File: config.mk
export PLATFORM = asap7
export DESIGN_NAME = dispatch_ctrl_flat
export DESIGN_NICKNAME = d
export VERILOG_FILES = /design/src/rtl/dispatch_if.sv /design/src/rtl/dispatch_ctrl.sv /design/src/flat_wrapper.sv
export SDC_FILE = /design/constraint.sdc
export NUM_CORES = 1
export LEC_CHECK = 0
export ABC_CLOCK_PERIOD_IN_PS = 835
export BUFFER_PORTS_ARGS = -buffer_cell BUFx2_ASAP7_75t_R
export CAP_MARGIN = 15
export CORE_ASPECT_RATIO = 1.25
export CORE_MARGIN = 2
export CORE_UTILIZATION = 56
export CORNER = TC
export CTS_CLUSTER_DIAMETER = 20
export CTS_CLUSTER_SIZE = 14
export DETAILED_ROUTE_END_ITERATION = 7
export HOLD_SLACK_MARGIN = 8.0
export PLACE_DENSITY_LB_ADDON = 0.3
export REMOVE_ABC_BUFFERS = 1
export SYNTH_ARGS = -nofsm -noshare
export SYNTH_HDL_FRONTEND = slang
export SYNTH_SLANG_ARGS = --single-unit
File: constraint.sdc
# times in ps, capacitances in fF
create_clock -name clk -period 835 [get_ports clk]
set_input_delay 167 -clock clk [delete_from_list [all_inputs] [get_ports clk]]
set_output_delay 167 -clock clk [all_outputs]
set_load 1 [all_outputs]
File: src/rtl/dispatch_if.sv
// Decode-side and back-end-side signals of the dispatch scheduler.
// The master modport is the pipeline around the scheduler; the slave modport is the scheduler itself.
interface dispatch_if #(
    parameter int NUM_CLASS = 5,
    parameter int PAYLOAD_W = 256,
    parameter int TAG_W     = 4
);
    logic                 flush;
    logic                 in_valid;
    logic [2:0]           in_type;
    logic [PAYLOAD_W-1:0] in_payload;
    logic                 stall;
    logic [NUM_CLASS-1:0] disp_valid;
    logic [PAYLOAD_W-1:0] disp_payload;
    logic [TAG_W-1:0]     disp_rob_tag;
    logic                 rob_alloc;
    logic [NUM_CLASS-1:0] rs_free;
    logic                 rob_commit;
    logic                 err_overflow;

    modport master (
        output flush, in_valid, in_type, in_payload, rs_free, rob_commit,
        input  stall, disp_valid, disp_payload, disp_rob_tag, rob_alloc, err_overflow
    );

    modport slave (
        input  flush, in_valid, in_type, in_payload, rs_free, rob_commit,
        output stall, disp_valid, disp_payload, disp_rob_tag, rob_alloc, err_overflow
    );
endinterface

File: src/rtl/dispatch_ctrl.sv
// Dispatch scheduler: holds one decoded instruction and issues it to the RS of its class
// once that RS and the ROB both have credit; tracks the credits and hands out ROB tags.
module dispatch_ctrl #(
    parameter int NUM_CLASS = 5,
    parameter int RS_DEPTH  = 4,
    parameter int ROB_DEPTH = 16,
    parameter int PAYLOAD_W = 256
) (
    input logic       clk,
    input logic       rst,
    dispatch_if.slave bus
);
    // state   | meaning
    // S_EMPTY | no instruction held
    // S_HOLD  | instruction held, issues when RS and ROB credit allow

    localparam int TAG_W  = $clog2(ROB_DEPTH);
    localparam int CRED_W = $clog2(RS_DEPTH + 1);
    localparam int ROBC_W = $clog2(ROB_DEPTH + 1);
    localparam logic [CRED_W-1:0] CRED_FULL   = CRED_W'(RS_DEPTH);
    localparam logic [ROBC_W-1:0] ROBC_FULL   = ROBC_W'(ROB_DEPTH);
    localparam logic [TAG_W-1:0]  TAG_LAST    = TAG_W'(ROB_DEPTH - 1);
    localparam logic [2:0]        NUM_CLASS_T = 3'(NUM_CLASS);

    typedef enum logic {S_EMPTY, S_HOLD} state_t;

    state_t               state, state_nxt;
    logic [2:0]           hold_type;
    logic [PAYLOAD_W-1:0] hold_payload;
    logic [CRED_W-1:0]    credit [NUM_CLASS];
    logic [ROBC_W-1:0]    rob_credit;
    logic [TAG_W-1:0]     tail;
    logic                 err;
    logic                 fire, stall_i, accept, load;
    logic [NUM_CLASS-1:0] dv, rs_inc, rs_ovf;
    logic                 rob_inc, rob_ovf;

    always_comb begin
        fire      = (state == S_HOLD) && (credit[hold_type] != '0) &&
                    (rob_credit != '0) && !bus.flush;
        stall_i   = (state == S_HOLD) && !fire;
        accept    = bus.in_valid && !stall_i && !bus.flush;
        // Out-of-range classes are accepted but never loaded, so they vanish without a dispatch.
        load      = accept && (bus.in_type < NUM_CLASS_T);
        dv        = '0;
        if (fire) dv[hold_type] = 1'b1;
        for (int c = 0; c < NUM_CLASS; c++) begin
            rs_ovf[c] = bus.rs_free[c] && !dv[c] && (credit[c] == CRED_FULL);
            rs_inc[c] = bus.rs_free[c] && !rs_ovf[c];
        end
        rob_ovf   = bus.rob_commit && !fire && (rob_credit == ROBC_FULL);
        rob_inc   = bus.rob_commit && !rob_ovf;
        state_nxt = state;
        if (bus.flush)  state_nxt = S_EMPTY;
        else if (load)  state_nxt = S_HOLD;
        else if (fire)  state_nxt = S_EMPTY;
    end

    assign bus.stall        = stall_i;
    assign bus.disp_valid   = dv;
    assign bus.rob_alloc    = fire;
    assign bus.disp_payload = fire ? hold_payload : '0;
    assign bus.disp_rob_tag = tail;
    assign bus.err_overflow = err;

    always_ff @(posedge clk) begin
        if (rst) state <= S_EMPTY;
        else     state <= state_nxt;
    end

    always_ff @(posedge clk) begin
        if (rst) begin
            hold_type    <= '0;
            hold_payload <= '0;
        end else if (load) begin
            hold_type    <= bus.in_type;
            hold_payload <= bus.in_payload;
        end
    end

    always_ff @(posedge clk) begin
        if (rst || bus.flush) begin
            for (int c = 0; c < NUM_CLASS; c++) credit[c] <= CRED_FULL;
            rob_credit <= ROBC_FULL;
            tail       <= '0;
        end else begin
            for (int c = 0; c < NUM_CLASS; c++)
                credit[c] <= credit[c] + CRED_W'(rs_inc[c]) - CRED_W'(dv[c]);
            rob_credit <= rob_credit + ROBC_W'(rob_inc) - ROBC_W'(fire);
            if (fire) tail <= (tail == TAG_LAST) ? '0 : tail + 1'b1;
        end
    end

    always_ff @(posedge clk) begin
        if (rst)                                       err <= 1'b0;
        else if (!bus.flush && ((|rs_ovf) || rob_ovf)) err <= 1'b1;
    end
endmodule
File: src/flat_wrapper.sv
// flat-port wrapper written by rule: the top's interface ports become plain ports
module dispatch_ctrl_flat 
#(
    parameter int NUM_CLASS = 5,
    parameter int RS_DEPTH  = 4,
    parameter int ROB_DEPTH = 16,
    parameter int PAYLOAD_W = 256
)
  (clk, rst, bus_flush, bus_in_valid, bus_in_type, bus_in_payload, bus_rs_free, bus_rob_commit, bus_stall, bus_disp_valid, bus_disp_payload, bus_disp_rob_tag, bus_rob_alloc, bus_err_overflow);
  dispatch_if #(.NUM_CLASS(NUM_CLASS), .PAYLOAD_W(PAYLOAD_W)) bus_i ();
  input logic clk;
  input logic rst;
  input wire logic [$bits(bus_i.flush)-1:0] bus_flush;
  input wire logic [$bits(bus_i.in_valid)-1:0] bus_in_valid;
  input wire logic [$bits(bus_i.in_type)-1:0] bus_in_type;
  input wire logic [$bits(bus_i.in_payload)-1:0] bus_in_payload;
  input wire logic [$bits(bus_i.rs_free)-1:0] bus_rs_free;
  input wire logic [$bits(bus_i.rob_commit)-1:0] bus_rob_commit;
  output wire logic [$bits(bus_i.stall)-1:0] bus_stall;
  output wire logic [$bits(bus_i.disp_valid)-1:0] bus_disp_valid;
  output wire logic [$bits(bus_i.disp_payload)-1:0] bus_disp_payload;
  output wire logic [$bits(bus_i.disp_rob_tag)-1:0] bus_disp_rob_tag;
  output wire logic [$bits(bus_i.rob_alloc)-1:0] bus_rob_alloc;
  output wire logic [$bits(bus_i.err_overflow)-1:0] bus_err_overflow;
  assign bus_i.flush = bus_flush;
  assign bus_i.in_valid = bus_in_valid;
  assign bus_i.in_type = bus_in_type;
  assign bus_i.in_payload = bus_in_payload;
  assign bus_i.rs_free = bus_rs_free;
  assign bus_i.rob_commit = bus_rob_commit;
  assign bus_stall = bus_i.stall;
  assign bus_disp_valid = bus_i.disp_valid;
  assign bus_disp_payload = bus_i.disp_payload;
  assign bus_disp_rob_tag = bus_i.disp_rob_tag;
  assign bus_rob_alloc = bus_i.rob_alloc;
  assign bus_err_overflow = bus_i.err_overflow;
  dispatch_ctrl #(.NUM_CLASS(NUM_CLASS), .RS_DEPTH(RS_DEPTH), .ROB_DEPTH(ROB_DEPTH), .PAYLOAD_W(PAYLOAD_W)) u_core (.clk(clk), .rst(rst), .bus(bus_i));
endmodule
[After elaboration in Yosys (flattened, before gate mapping)]
Memory sizes are Yosys's and may differ from the RTL's. A register that Yosys moved wholly into a read port is not among the register bits.
Cells that the tools add are included.
Cells by class
  add/subtract/negate cells: 13
  reductions and logical operators: 48
  equality and inequality tests: 7
  bitwise operators: 5
  muxes and demuxes: 17
  $lt $le $gt $ge: 3
Operator list (count)
  2-to-1 mux 256 bit: 1
  logical AND 1 bit: 27
  2-to-1 mux 3 bit: 7
  adder 3 x 1 -> 3 bit: 5
  equality test 3 bit, second input constant: 5
  subtractor 3 x 1 -> 3 bit: 5
  logical NOT 1 bit: 14
  2-to-1 mux 1 bit: 6
  adder 5 x 1 -> 5 bit: 1
  equality test 5 bit, second input constant: 1
  2-to-1 mux 5 bit: 1
  OR 1 bit: 5
  nonzero test 5 bit: 1
  OR reduction 5 bit: 1
  subtractor 5 x 1 -> 5 bit: 1
  adder 4 x 1 -> 4 bit, second input constant: 1
  equality test 4 bit, second input constant: 1
  less-than comparator 3 x 4 -> 1 bit, second input constant: 1
  2-to-1 mux 4 bit: 1
  demux 1 bit (select 3 bit): 1
  >= comparator 3 x 1 -> 1 bit, second input constant: 1
  less-than comparator 3 bit, second input constant: 1
  nonzero test 3 bit: 1
  logical OR 1 bit: 2
  2 further kinds: 2
Storage, ports and cells
  word-level logic and storage cells: 100
  output and inout bits: 268
  input port bits: 269
  memory bits (writable): 15
  bits in registers: 270
  memories kept: 1
Memory list
  u_core.credit: depth 5, bits a word 3, rd ports 6, clocked after Yosys merged registers in 1, write ports 5, line dispatch_ctrl.sv:30  | logic [CRED_W-1:0] credit [NUM_CLASS];

[Logic depth before layout (Yosys ltp)]
Gate-level depths: netlist of the first run.
  word-level depth: 13
  mapped depth: 14
  mapped depth without buffers: 11

[Least setup slack after synthesis of the first run]
OpenSTA, ideal clock, no wires.
  kind: input-to-output
  start: in bus_flush
  end: out bus_disp_payload[215]
  path buffers: 4
  cell stages on the path: 7
  setup slack: 291.9 ps
  required time: 668.0 ps
  data arrival time: 376.1 ps
  cells stage by stage: BUFx2 -> NOR2x1 -> AND3x1 -> BUFx2 -> BUFx2 -> BUFx2 -> AND3x1
Between the ends
  word-level cells in the longest chain between the ends: 3
Ends and longest elaborated chain
  start: declaration: line flat_wrapper.sv:13  | input wire logic [$bits(bus_i.flush)-1:0] bus_flush;
  logical NOT 1 bit: line dispatch_ctrl.sv:40  | (rob_credit != '0) && !bus.flush;
  logical AND 1 bit: line dispatch_ctrl.sv:40
  2-to-1 mux 256 bit: line dispatch_ctrl.sv:62  | assign bus.disp_payload = fire ? hold_payload : '0;
  end: declaration: line flat_wrapper.sv:21  | output wire logic [$bits(bus_i.disp_payload)-1:0] bus_disp_payload;
Every way passes these cells.

==> impl_results.md, run 1 <==
- Area share of the largest cell type after synthesis: 0.407
- Number of design-rule violations left by the first detailed-router iteration: ~830
- Finished Cell Area: about 240 sq um
- Clock H-tree levels: 1
- Maximum fanout encountered on the critical timing path: around 110
- Multi-input logic area: 95.7 sq um
- Die Height: about 25 um
- Per-cell routed wire length: approximately 2.8 um
- Tightest hold margin: ~69 ps
- Maximum clock path buffer count: 3
- Shortest clock period the worst path allows after layout: slightly below 700 ps
- Half-perimeter wire length after placement: 4.58 mm
- Total Wirelength: 6.34 mm
- First-pass GRT wire length: a little over 9 mm
- Crit Reg-Reg Endpoint: u_core.rob_credit[4]$_SDFF_PP1_
- Instance count of the mapped netlist: 1731
- Cell breakdown of the critical path: INVx1 -> OR4x1 -> AND3x1 -> BUFx10 -> BUFx24 -> AND3x1 -> BUFx2
- Count of fill cells added during filler insertion: 1923
- Total of max-cap violations: 0
- Critical Path Max Stage Delay: roughly 70 ps
- Largest vdd supply drop: about 1300 uV
- Post-Place Cell Area: roughly 240 sq um
- Starting density of the core: 0.574
- Fmax: about 1500 MHz
- TritonCTS clock tree: built
- Clk pin slew, worst setup/hold paths: around 19 ps
- Share of synthesized area occupied by flip-flops and latches: 0.407
- Commonest non-fill, non-tap cell in the layout: BUFx2_ASAP7_75t_R
- Global router's overall resource usage: 0.132
- Worst flop-to-flop path startpoint: u_core.credit[0][0]$_SDFF_PP0_
- Number of hold violations in the final report: 0
- Proportion of layout cells with a drive suffix above 1: 0.423
- Number of warnings printed during yosys synthesis: 4
- Nature of the critical path endpoint: output pin
- Hold bufs inserted after CTS: 0
- Synthesized area per cell: about 0.12 sq um
- Cell count after placement: approximately 2300
- Worst setup slack for register-to-register paths: around 330 ps
- Worst skew pair latency: 100 ps
- Pin slew with the least headroom to its limit: between 300 and 400 ps
- Most common flop cell mapped by yosys: DFFHQNx1_ASAP7_75t_R
- Cell row count: 78
- Seq. cell area: 84.0 sq um
- Worst Slack Setup Final: around 150 ps
- I/O pin count: ~540
- Netlist cell types: 33
- Worst hold path type: register to register
- Leakage power: 0.240 uW
- Area Growth Syn to Fin: 18.1%
- FFs w/ async S/R, synth: 0
- Cell depth of the worst hold path: 1
- Remaining global-route overflow: 0
- Setup Slack @ Placement: 234 ps
- Remaining max-slew budget at the tightest pin: -0.0546
- Worst Setup Path Type: register to output pin
- Violations in the final reports: slew limit
- Post-Route Skew: between 8 and 9 ps
- Clock sink total: around 290
- Final Non-Filler Cells: 2281
- Count of instances resized after the clock tree is built: 0
- Arrival @ worst endpoint: roughly 520 ps
- Area of the die: ~540 sq um
- GP Congestion: approximately 0.62
- Power density over cell area: around 3300 mW/mm^2
- Synth Cell Area: around 210 sq um
- Crit start category: register
- Initial DRT Pass Iterations: 5
- # diodes: 0
- Critical-path top delay cell: DFFHQNx1_ASAP7_75t_R
- Final Slew Violations: between 40 and 50
- Largest net degree at the start of global routing: slightly below 200
- Count of buffers from port buffering: 536
- Number of flip-flops and latches in the synthesized netlist: 288
- DRC: 0
- Data required time at the worst endpoint: 668 ps
- Final-report setup violation count: 0
- Top cells by area in the synthesized netlist: DFFHQNx1_ASAP7_75t_R 41%, OA211x2_ASAP7_75t_R 15%, OR3x1_ASAP7_75t_R 12%
- Net total in the final layout: between 2000 and 2500
- Overall die width: approximately 21 um
- Core area: between 300 and 400 sq um
- Cell mode on critical path: AND3x1_ASAP7_75t_R
- Highest-count cells in the layout ignoring fill and taps: 536 x BUFx2_ASAP7_75t_R, 298 x INVx1_ASAP7_75t_R, 288 x DFFHQNx1_ASAP7_75t_R, 277 x OR3x1_ASAP7_75t_R, 268 x AND3x1_ASAP7_75t_R
- Leading area contributor after synthesis: DFFHQNx1_ASAP7_75t_R
- Post-route ant nets: 0
- Via-per-instance ratio: about 8
- RSZ-0062 raised after global routing: no
- Worst Reg2Reg Path Length in Cells: 11
- CTS Root Buffer Type: BUFx4_ASAP7_75t_R
- Vias in the first global route: between 15000 and 20000
- Part of the cycle the worst path needs: 0.824
- Number of clock buffers inserted by TritonCTS: 24
- Destination of the worst hold path: u_core.credit[1][0]$_SDFF_PP0_
- Hold Path Origin: u_core.credit[1][0]$_SDFF_PP0_
- Run status: finished with violations
- Post-CTS Setup Inserts: 0
- Vias post-DR: 18000
-- layer usage --
metal  wire, um  share of wire  track usage  up-vias
M7            0              0            0        -
M6            1        0.00016            0        2
M5          717           0.11       0.0893        8
M4         1110           0.17       0.0894      390
M3         2670           0.42        0.232     1735
M2         1850           0.29        0.249     9124
M1            -              -            -     6714
-- cell usage after synthesis, drive strengths merged (2+ instances only) --
master and number:
AND2 15, AND3 268, AND4 17, AND5 2
AO21 7, AO31 3, AOI21 7, BUF 183
DFFHQN 288, FA 3, INV 299, NAND2 19
NOR2 7, NOR3 4, OA21 20, OA211 265
OAI21 9, OAI22 2, OR2 4, OR3 277
OR4 8, OR5 7, XNOR2 10
-- final cells by class --
| class | instances | area share |
|---|---|---|
| inverter | 299 | 0.0539 |
| clock inverter | 1 | 0.000419 |
| multi-input combinational | 961 | 0.393 |
| sequential | 288 | 0.345 |
| tap | 156 | 0.0187 |
| timing repair buffer | 551 | 0.172 |
| clock buffer | 25 | 0.0171 |
-- power by group --
part / switching [uW] / internal [uW]
clock: 129 / 96.4
sequential: 8.03 / 440
combinational: 65.4 / 61.8
-- registers in the layout, summed over array words and instances, names as in the netlist, named ones only --
| register | cells |
|---|---|
| u_core.hold_type | 3 |
| u_core.bus.disp_rob_tag | 4 |
| u_core.credit | 15 |
| u_core.hold_payload | 256 |
| u_core.state | 1 |
| u_core.bus.err_overflow | 1 |
| u_core.rob_credit | 5 |
-- how the worst max path moves through the flow --
stage	depth (start not counted)	end	slack (ps)
after floorplan	6	register	-2568
after global placement	6	bus_disp_payload[128]	238
after detailed placement	6	bus_disp_payload[29]	234
after CTS	6	bus_disp_payload[84]	202
after global routing	7	bus_disp_payload[221]	140
final	7	bus_disp_payload[221]	147
-- kinds of logic after synthesis --
| logic type | Yosys count | synth area share |
|---|---|---|
| compound gates | 318 | 0.180 |
| xor+xnor | 11 | 0.00855 |
| fa+ha+maj | 3 | 0.00297 |
| buf+inv | 482 | 0.129 |
| flops | 288 | 0.407 |
| simple gates | 629 | 0.272 |
-- worst max-delay path, delay by kind of cell (launching register included) --
family,cells,cell delay [ps]
flops,1,71
simple gates,3,125
buf+inv,4,134
-- per-stage QoR --
stage               utilization  setup TNS, ps  power [uW]
global route              0.678              0         818
floorplan                     -        -733529         560
global placement          0.663              0         586
detailed placement        0.663              0         587
CTS                       0.675              0         799
finish                    0.678              0         801
Power figures use the tool's default switching activity.
==> inputs of run 2 (changes only) <==
ABC_AREA = 1   (was default)
ABC_CLOCK_PERIOD_IN_PS = 680   (was 835)
CORE_UTILIZATION = 52   (was 56)
clock period = 680 ps   (was 835 ps; I/O delays follow)
==> impl_results.md, run 2 <==
- Crit start category: register
- Proportion of layout cells with a drive suffix above 1: 0.470
- Maximum clock path buffer count: 3
- Highest-count cells in the layout ignoring fill and taps: 536 x BUFx2_ASAP7_75t_R, 287 x NAND2x1_ASAP7_75t_R, 287 x DFFHQNx1_ASAP7_75t_R, 279 x NOR2x1_ASAP7_75t_R, 256 x OA211x2_ASAP7_75t_R
- DRC: 0
- M2 wire length: approximately 1.7 mm
- Post-Route Skew: a little under 7 ps
- Largest vdd supply drop: 1630 uV
- Power density over cell area: around 4200 mW/mm^2
- I/O pin count: about 540
- Number of clock buffers inserted by TritonCTS: 24
- First-pass GRT wire length: 7.99 mm
- Synthesized area per cell: roughly 0.13 sq um
- Final-report setup violation count: 0
- Tightest hold margin: around 52 ps
- GP Congestion: 0.617
- Total power: roughly 980 uW
- Finished Cell Area: approximately 230 sq um
- Synth Cell Area: ~190 sq um
- Data required time at the worst endpoint: ~540 ps
- Netlist cell types: 28
- Per-cell routed wire length: around 2.7 um
- Largest net degree at the start of global routing: roughly 140
- TritonCTS clock tree: built
- Shortest clock period the worst path allows after layout: around 650 ps
- Half-perimeter wire length after placement: 4.24 mm
- Global router's overall resource usage: 0.116
- Remaining global-route overflow: 0
- Seq. cell area: 84.0 sq um
- Maximum fanout encountered on the critical timing path: 70
- Leakage power: 0.210 uW
- Largest register FFs: roughly 260
- Top cells by area in the synthesized netlist: DFFHQNx1_ASAP7_75t_R 44%, OA211x2_ASAP7_75t_R 16%, NAND2x1_ASAP7_75t_R 13%
- FFs w/ async S/R, synth: 0
- Cell row count: 78
- Area Growth Syn to Fin: 21.6%
- Nature of the critical path endpoint: output pin
- Most used standard cells in the synthesized netlist: 288 x DFFHQNx1_ASAP7_75t_R, 287 x NAND2x1_ASAP7_75t_R, 279 x NOR2x1_ASAP7_75t_R
- Number of flip-flops and latches in the synthesized netlist: about 290
- Remaining max-slew budget at the tightest pin: 0.0632
- Most common flop cell mapped by yosys: DFFHQNx1_ASAP7_75t_R
- Setup tns final: 0 ps
- Cell breakdown of the critical path: INVx1 -> NAND2x1 -> NAND2x1 -> NOR2x2 -> NOR2x2 -> NAND2x2 -> BUFx10 -> NOR2x1 -> BUFx2
- Post-Place Cell Area: 228 sq um
- Total Wirelength: roughly 5.5 mm
- Via-per-instance ratio: between 7 and 8
- Net total in the final layout: roughly 2200
- M4 Routed Length: approximately 910 um
- Hold bufs inserted after CTS: 0
- Starting density of the core: 0.532
- Count of buffers from port buffering: ~540
- Pin slew with the least headroom to its limit: 300 ps
- Share of synthesized area occupied by flip-flops and latches: 0.439
- Critical Path Max Stage Delay: between 80 and 90 ps
- Worst hold path type: register to register
- Post-route ant nets: 0
- # diodes: 0
- Commonest non-fill, non-tap cell in the layout: BUFx2_ASAP7_75t_R
- Leading area contributor after synthesis: DFFHQNx1_ASAP7_75t_R
- Vias post-DR: 14600
- Clk pin slew, worst setup/hold paths: 18 ps
- CTS Root Buffer Type: BUFx4_ASAP7_75t_R
- Fmax: 1540 MHz
- Number of hold violations in the final report: 0
- Instance count of the mapped netlist: roughly 1400
- Registers with the highest flip-flop counts: u_core.hold_payload (256), u_core.credit (15), u_core.rob_credit (5)
- Final Slew Violations: 0
- RSZ-0062 raised after global routing: no
- Area of the die: between 500 and 600 sq um
- Arrival @ worst endpoint: roughly 510 ps
- Initial DRT Pass Iterations: 4
- M3 WL post-DR: approximately 2.1 mm
- Number of warnings printed during yosys synthesis: 4
- Setup Slack @ Placement: around 140 ps
- Worst Setup Path Type: register to output pin
- Count of fill cells added during filler insertion: roughly 1800
- Run status: completed
- Clock sink total: between 200 and 300
- Worst skew pair latency: just under 100 ps
- Critical-path top delay cell: DFFHQNx2_ASAP7_75t_R
- Vias in the first global route: between 10000 and 15000
- Total of max-cap violations: 0
- Reg with most FFs: u_core.hold_payload
- Part of the cycle the worst path needs: 0.952
- Multi-input logic area: approximately 95 sq um
- Die Height: ~25 um
- Clock H-tree levels: 1
- Overall die width: roughly 21 um
- Core area: roughly 360 sq um
- Area share of the largest cell type after synthesis: 0.439
- Most repeated cell in the gate-level netlist after synthesis: DFFHQNx1_ASAP7_75t_R
- Worst Slack Setup Final: 32.7 ps
- Number of design-rule violations left by the first detailed-router iteration: 514
## run 2: cells by family (layout without fill, tap and decap cells)
family	after synthesis	after routing	share of synthesized area
buffers and inverters	175	641	0.0643
xor gates and xnor gates	6	6	0.00504
adders and majority gates	3	3	0.00320
DFF	288	288	0.439
and+or+nand+nor	631	631	0.294
AOI/OAI and AO/OA	318	318	0.194
## run 2: worst paths after layout
check	startpoint	endpoint	cells past startpoint	slack, ps
min	u_core.bus.err_overflow$_SDFFE_PP0P_	u_core.bus.err_overflow$_SDFFE_PP0P_	1	52
max reg2reg	register	u_core.hold_payload[104]$_SDFFE_PP0P_	13	132
max	register	bus_disp_payload[31]	9	33
min reg2reg	u_core.bus.err_overflow$_SDFFE_PP0P_	u_core.bus.err_overflow$_SDFFE_PP0P_	1	52
## run 2: repair_timing
action,CTS,global route
setup buffers,0,0
endpoints found under the hold margin,0,0
resized for setup,0,1
endpoints found under the setup margin,0,13
## run 2: layout make-up
type	count	share of cell area
timing repair buffer	559	0.181
inverter	56	0.0109
clock buffer	25	0.0179
tap	156	0.0196
multi-input combinational	958	0.408
clock inverter	1	0.000439
sequential	288	0.362
## run 2: power by group
group	switching, uW	total [uW]	internal (uW)
Clock	157	276	118
Combinational	60.7	135	74.1
Sequential	27.1	567	540
Total	245	978	733
## run 2: per-layer routing
metal	vias to the layer above	global-route usage	share of wire
M1	5634	-	-
M2	7531	0.215	0.32
M3	1104	0.192	0.39
M4	355	0.0930	0.17
M5	2	0.0857	0.12
M6	0	0	0
M7	-	0	0
## run 2: metrics by stage
stage	util	std cells
floorplan	-	1302
global placement	0.635	2017
detailed placement	0.635	2017
CTS	0.646	2043
global route	0.646	2043
finish	0.646	2043
## run 2: critical path: cells and delay by family (launching register included)
| kind | cells | cell delay (ps) |
|---|---|---|
| simple gates | 6 | 147 |
| buf+inv | 3 | 109 |
| flops | 1 | 88 |
==> inputs of run 3 (changes only) <==
ABC_AREA = default   (was 1)
PLACE_DENSITY = 0.87   (was default)
PLACE_DENSITY_LB_ADDON = default   (was 0.3)
==> impl_results.md, run 3 (synthesized netlist as in run 1, its figures left out) <==
- Area of the die: approximately 570 sq um
- Overall die width: between 20 and 25 um
- Final Non-Filler Cells: 2301
- Clk pin slew, worst setup/hold paths: 13 ps
- Count of instances resized after the clock tree is built: 0
- Die Height: roughly 26 um
- Core Util, Final: 0.642
- Part of the cycle the worst path needs: 1.00
- M3 GRT Util: 0.222
- Area Growth Syn to Fin: 20.6%
- Total Wirelength: around 6.3 mm
- Final Slew Violations: 0
- Critical-path top delay cell: AND4x1_ASAP7_75t_R
- Cell mode on critical path: AND4x1_ASAP7_75t_R
- Total of max-cap violations: 0
- Crit start category: register
- DRC: 0
- Worst Reg2Reg Path Length in Cells: 9
- Commonest non-fill, non-tap cell in the layout: BUFx2_ASAP7_75t_R
- Vias post-DR: approximately 18000
- Maximum clock path buffer count: 3
- Cell depth of the worst hold path: 1
- Net total in the final layout: 2411
- Worst setup slack for register-to-register paths: approximately 140 ps
- Maximum fanout encountered on the critical timing path: about 120
- # diodes: 0
- Largest net degree at the start of global routing: between 200 and 250
- Destination of the worst hold path: u_core.credit[1][0]$_SDFF_PP0_
- Setup Slack @ Placement: approximately 130 ps
- Crit path max-delay family: simple AND/OR/NAND/NOR gates
- GRT busiest layer: M2
- Largest vdd supply drop: between 2000 and 2500 uV
- Run status: finished with violations
- I/O pin count: approximately 540
- Critical path buffer and inverter count: 2
- Leakage power: 0.250 uW
- Reg with most FFs: u_core.hold_payload
- Count of buffers from port buffering: 536
- Cell row count: 81
- Per-cell routed wire length: between 2 and 3 um
- Hold Path Origin: u_core.credit[1][0]$_SDFF_PP0_
- Worst flop-to-flop path startpoint: u_core.credit[0][0]$_SDFF_PP0_
- Clock sink total: about 290
- Vias in the first global route: ~16000
- Half-perimeter wire length after placement: 4.53 mm
- RSZ-0062 raised after global routing: no
- Hold bufs inserted after CTS: 0
- Post-Route Skew: about 11 ps
- Via-per-instance ratio: 7.85
- Post-CTS Setup Inserts: 0
- Cell count after placement: around 2300
- Starting density of the core: 0.532
- Post-route ant nets: 0
- Tightest hold margin: approximately 70 ps
- Shortest clock period the worst path allows after layout: just under 700 ps
- Number of design-rule violations left by the first detailed-router iteration: 663
- Violations in the final reports: setup timing
- First-pass GRT wire length: 9.19 mm
- Worst Slack Setup Final: -2.82 ps
- Final-report setup violation count: 6
- Data required time at the worst endpoint: roughly 540 ps
- Proportion of layout cells with a drive suffix above 1: 0.427
- Global router's overall resource usage: 0.123
- TritonCTS clock tree: built
- Number of hold violations in the final report: 0
- Arrival @ worst endpoint: approximately 550 ps
- Fmax: around 1500 MHz
- Registers with the highest flip-flop counts: u_core.hold_payload (256), u_core.credit (15), u_core.rob_credit (5)
- GP Congestion: approximately 0.6
- M4 demand-to-capacity share in global routing: 0.0884
- Remaining max-slew budget at the tightest pin: 0.0414
- Cell breakdown of the critical path: AND4x1 -> NAND2x1 -> AND4x1 -> BUFx24 -> AND3x1 -> BUFx2
- Pin slew with the least headroom to its limit: about 310 ps
- Remaining global-route overflow: 0
- Worst hold path type: register to register
- Worst skew pair latency: between 90 and 100 ps
- Critical Path Max Stage Delay: 85 ps
- Clock H-tree levels: 1
- Largest register FFs: approximately 260
- Routing usage on M2: 0.224
- Initial DRT Pass Iterations: 4
- Nature of the critical path endpoint: output pin
- Crit Reg-Reg Endpoint: u_core.hold_payload[199]$_SDFFE_PP0P_
- CTS Root Buffer Type: BUFx8_ASAP7_75t_R
- Total power: about 1100 uW
- Highest-count cells in the layout ignoring fill and taps: 536 x BUFx2_ASAP7_75t_R, 298 x INVx1_ASAP7_75t_R, 288 x DFFHQNx1_ASAP7_75t_R, 277 x OR3x1_ASAP7_75t_R, 268 x AND3x1_ASAP7_75t_R
- Number of clock buffers inserted by TritonCTS: 24
- Power density over cell area: ~4500 mW/mm^2
- Core area: roughly 390 sq um
- Worst Setup Path Type: register to output pin
run 3: cell count changes in the layout (fill, tap and decap cells not counted), moves of 11 or more:
| cell | before | now |
|---|---|---|
| AND3x1_ASAP7_75t_R | 24 | 268 |
| AOI21x1_ASAP7_75t_R | 19 | 7 |
| NOR2x1_ASAP7_75t_R | 279 | 6 |
| INVx1_ASAP7_75t_R | 53 | 298 |
| BUFx8_ASAP7_75t_R | 22 | 3 |
| OR3x1_ASAP7_75t_R | 7 | 277 |
| OAI21x1_ASAP7_75t_R | 20 | 9 |
| AND4x1_ASAP7_75t_R | 0 | 17 |
| NAND2x1_ASAP7_75t_R | 287 | 19 |
| BUFx16f_ASAP7_75t_R | 0 | 22 |
run 3: how the worst max path moves through the flow:
stage | endpoint | slack [ps] | from | cells after the start
5_1_grt | bus_disp_payload[197] | 5 | u_core.credit[0][0]$_SDFF_PP0_ | 6
6_report | bus_disp_payload[244] | -3 | u_core.credit[0][0]$_SDFF_PP0_ | 6
2_1_floorplan | register | -2723 | u_core.rob_credit[2]$_SDFF_PP0_ | 6
4_1_cts | bus_rob_alloc | 80 | u_core.credit[0][0]$_SDFF_PP0_ | 6
3_3_place_gp | bus_disp_payload[167] | 141 | bus_flush | 6
3_5_place_dp | u_core.hold_payload[216]$_SDFFE_PP0P_ | 126 | bus_flush | 8
run 3: metrics by stage:
| stage | area (sq um) | setup TNS (ps) |
|---|---|---|
| 6_report | 249 | -9.12 |
| 5_1_grt | 249 | 0 |
| 4_1_cts | 248 | 0 |
| 3_5_place_dp | 240 | 0 |
| 3_3_place_gp | 240 | 0 |
| 2_1_floorplan | 193 | -807308 |
run 3: worst reg2reg max path, stage delays in order, from the launching register on:
cell	delay, ps
DFFHQNx1_ASAP7_75t_R	83
AND4x1_ASAP7_75t_R	37
NAND2x1_ASAP7_75t_R	14
AND4x1_ASAP7_75t_R	85
AOI21x1_ASAP7_75t_R	39
BUFx3_ASAP7_75t_R	34
BUFx10_ASAP7_75t_R	29
BUFx24_ASAP7_75t_R	57
OR3x1_ASAP7_75t_R	112
OA211x2_ASAP7_75t_R	37
run 3: final cells by class:
| type | count | area, sq um |
|---|---|---|
| clock buffers | 25 | 7.58 |
| clock inverters | 1 | 0.102 |
| fillers | 1897 | 139 |
| inverters | 299 | 13.1 |
| multi-input cells | 961 | 95.7 |
| flip-flops and latches | 288 | 84.0 |
| well taps | 162 | 4.72 |
| repair buffers | 565 | 43.5 |
run 3: per-layer routing:
layer | vias to the layer above | wire, um
M3 | 1786 | 2690
M1 | 6742 | -
M7 | - | 0
M2 | 9125 | 1780
M5 | 12 | 665
M6 | 2 | 2
M4 | 398 | 1130
run 3: where the power goes:
part	total [uW]	internal (uW)	leakage (uW)	switching, uW
clock network	418	236	0.0121	182
logic	158	77.3	0.173	80.5
registers	555	545	0.0642	9.75
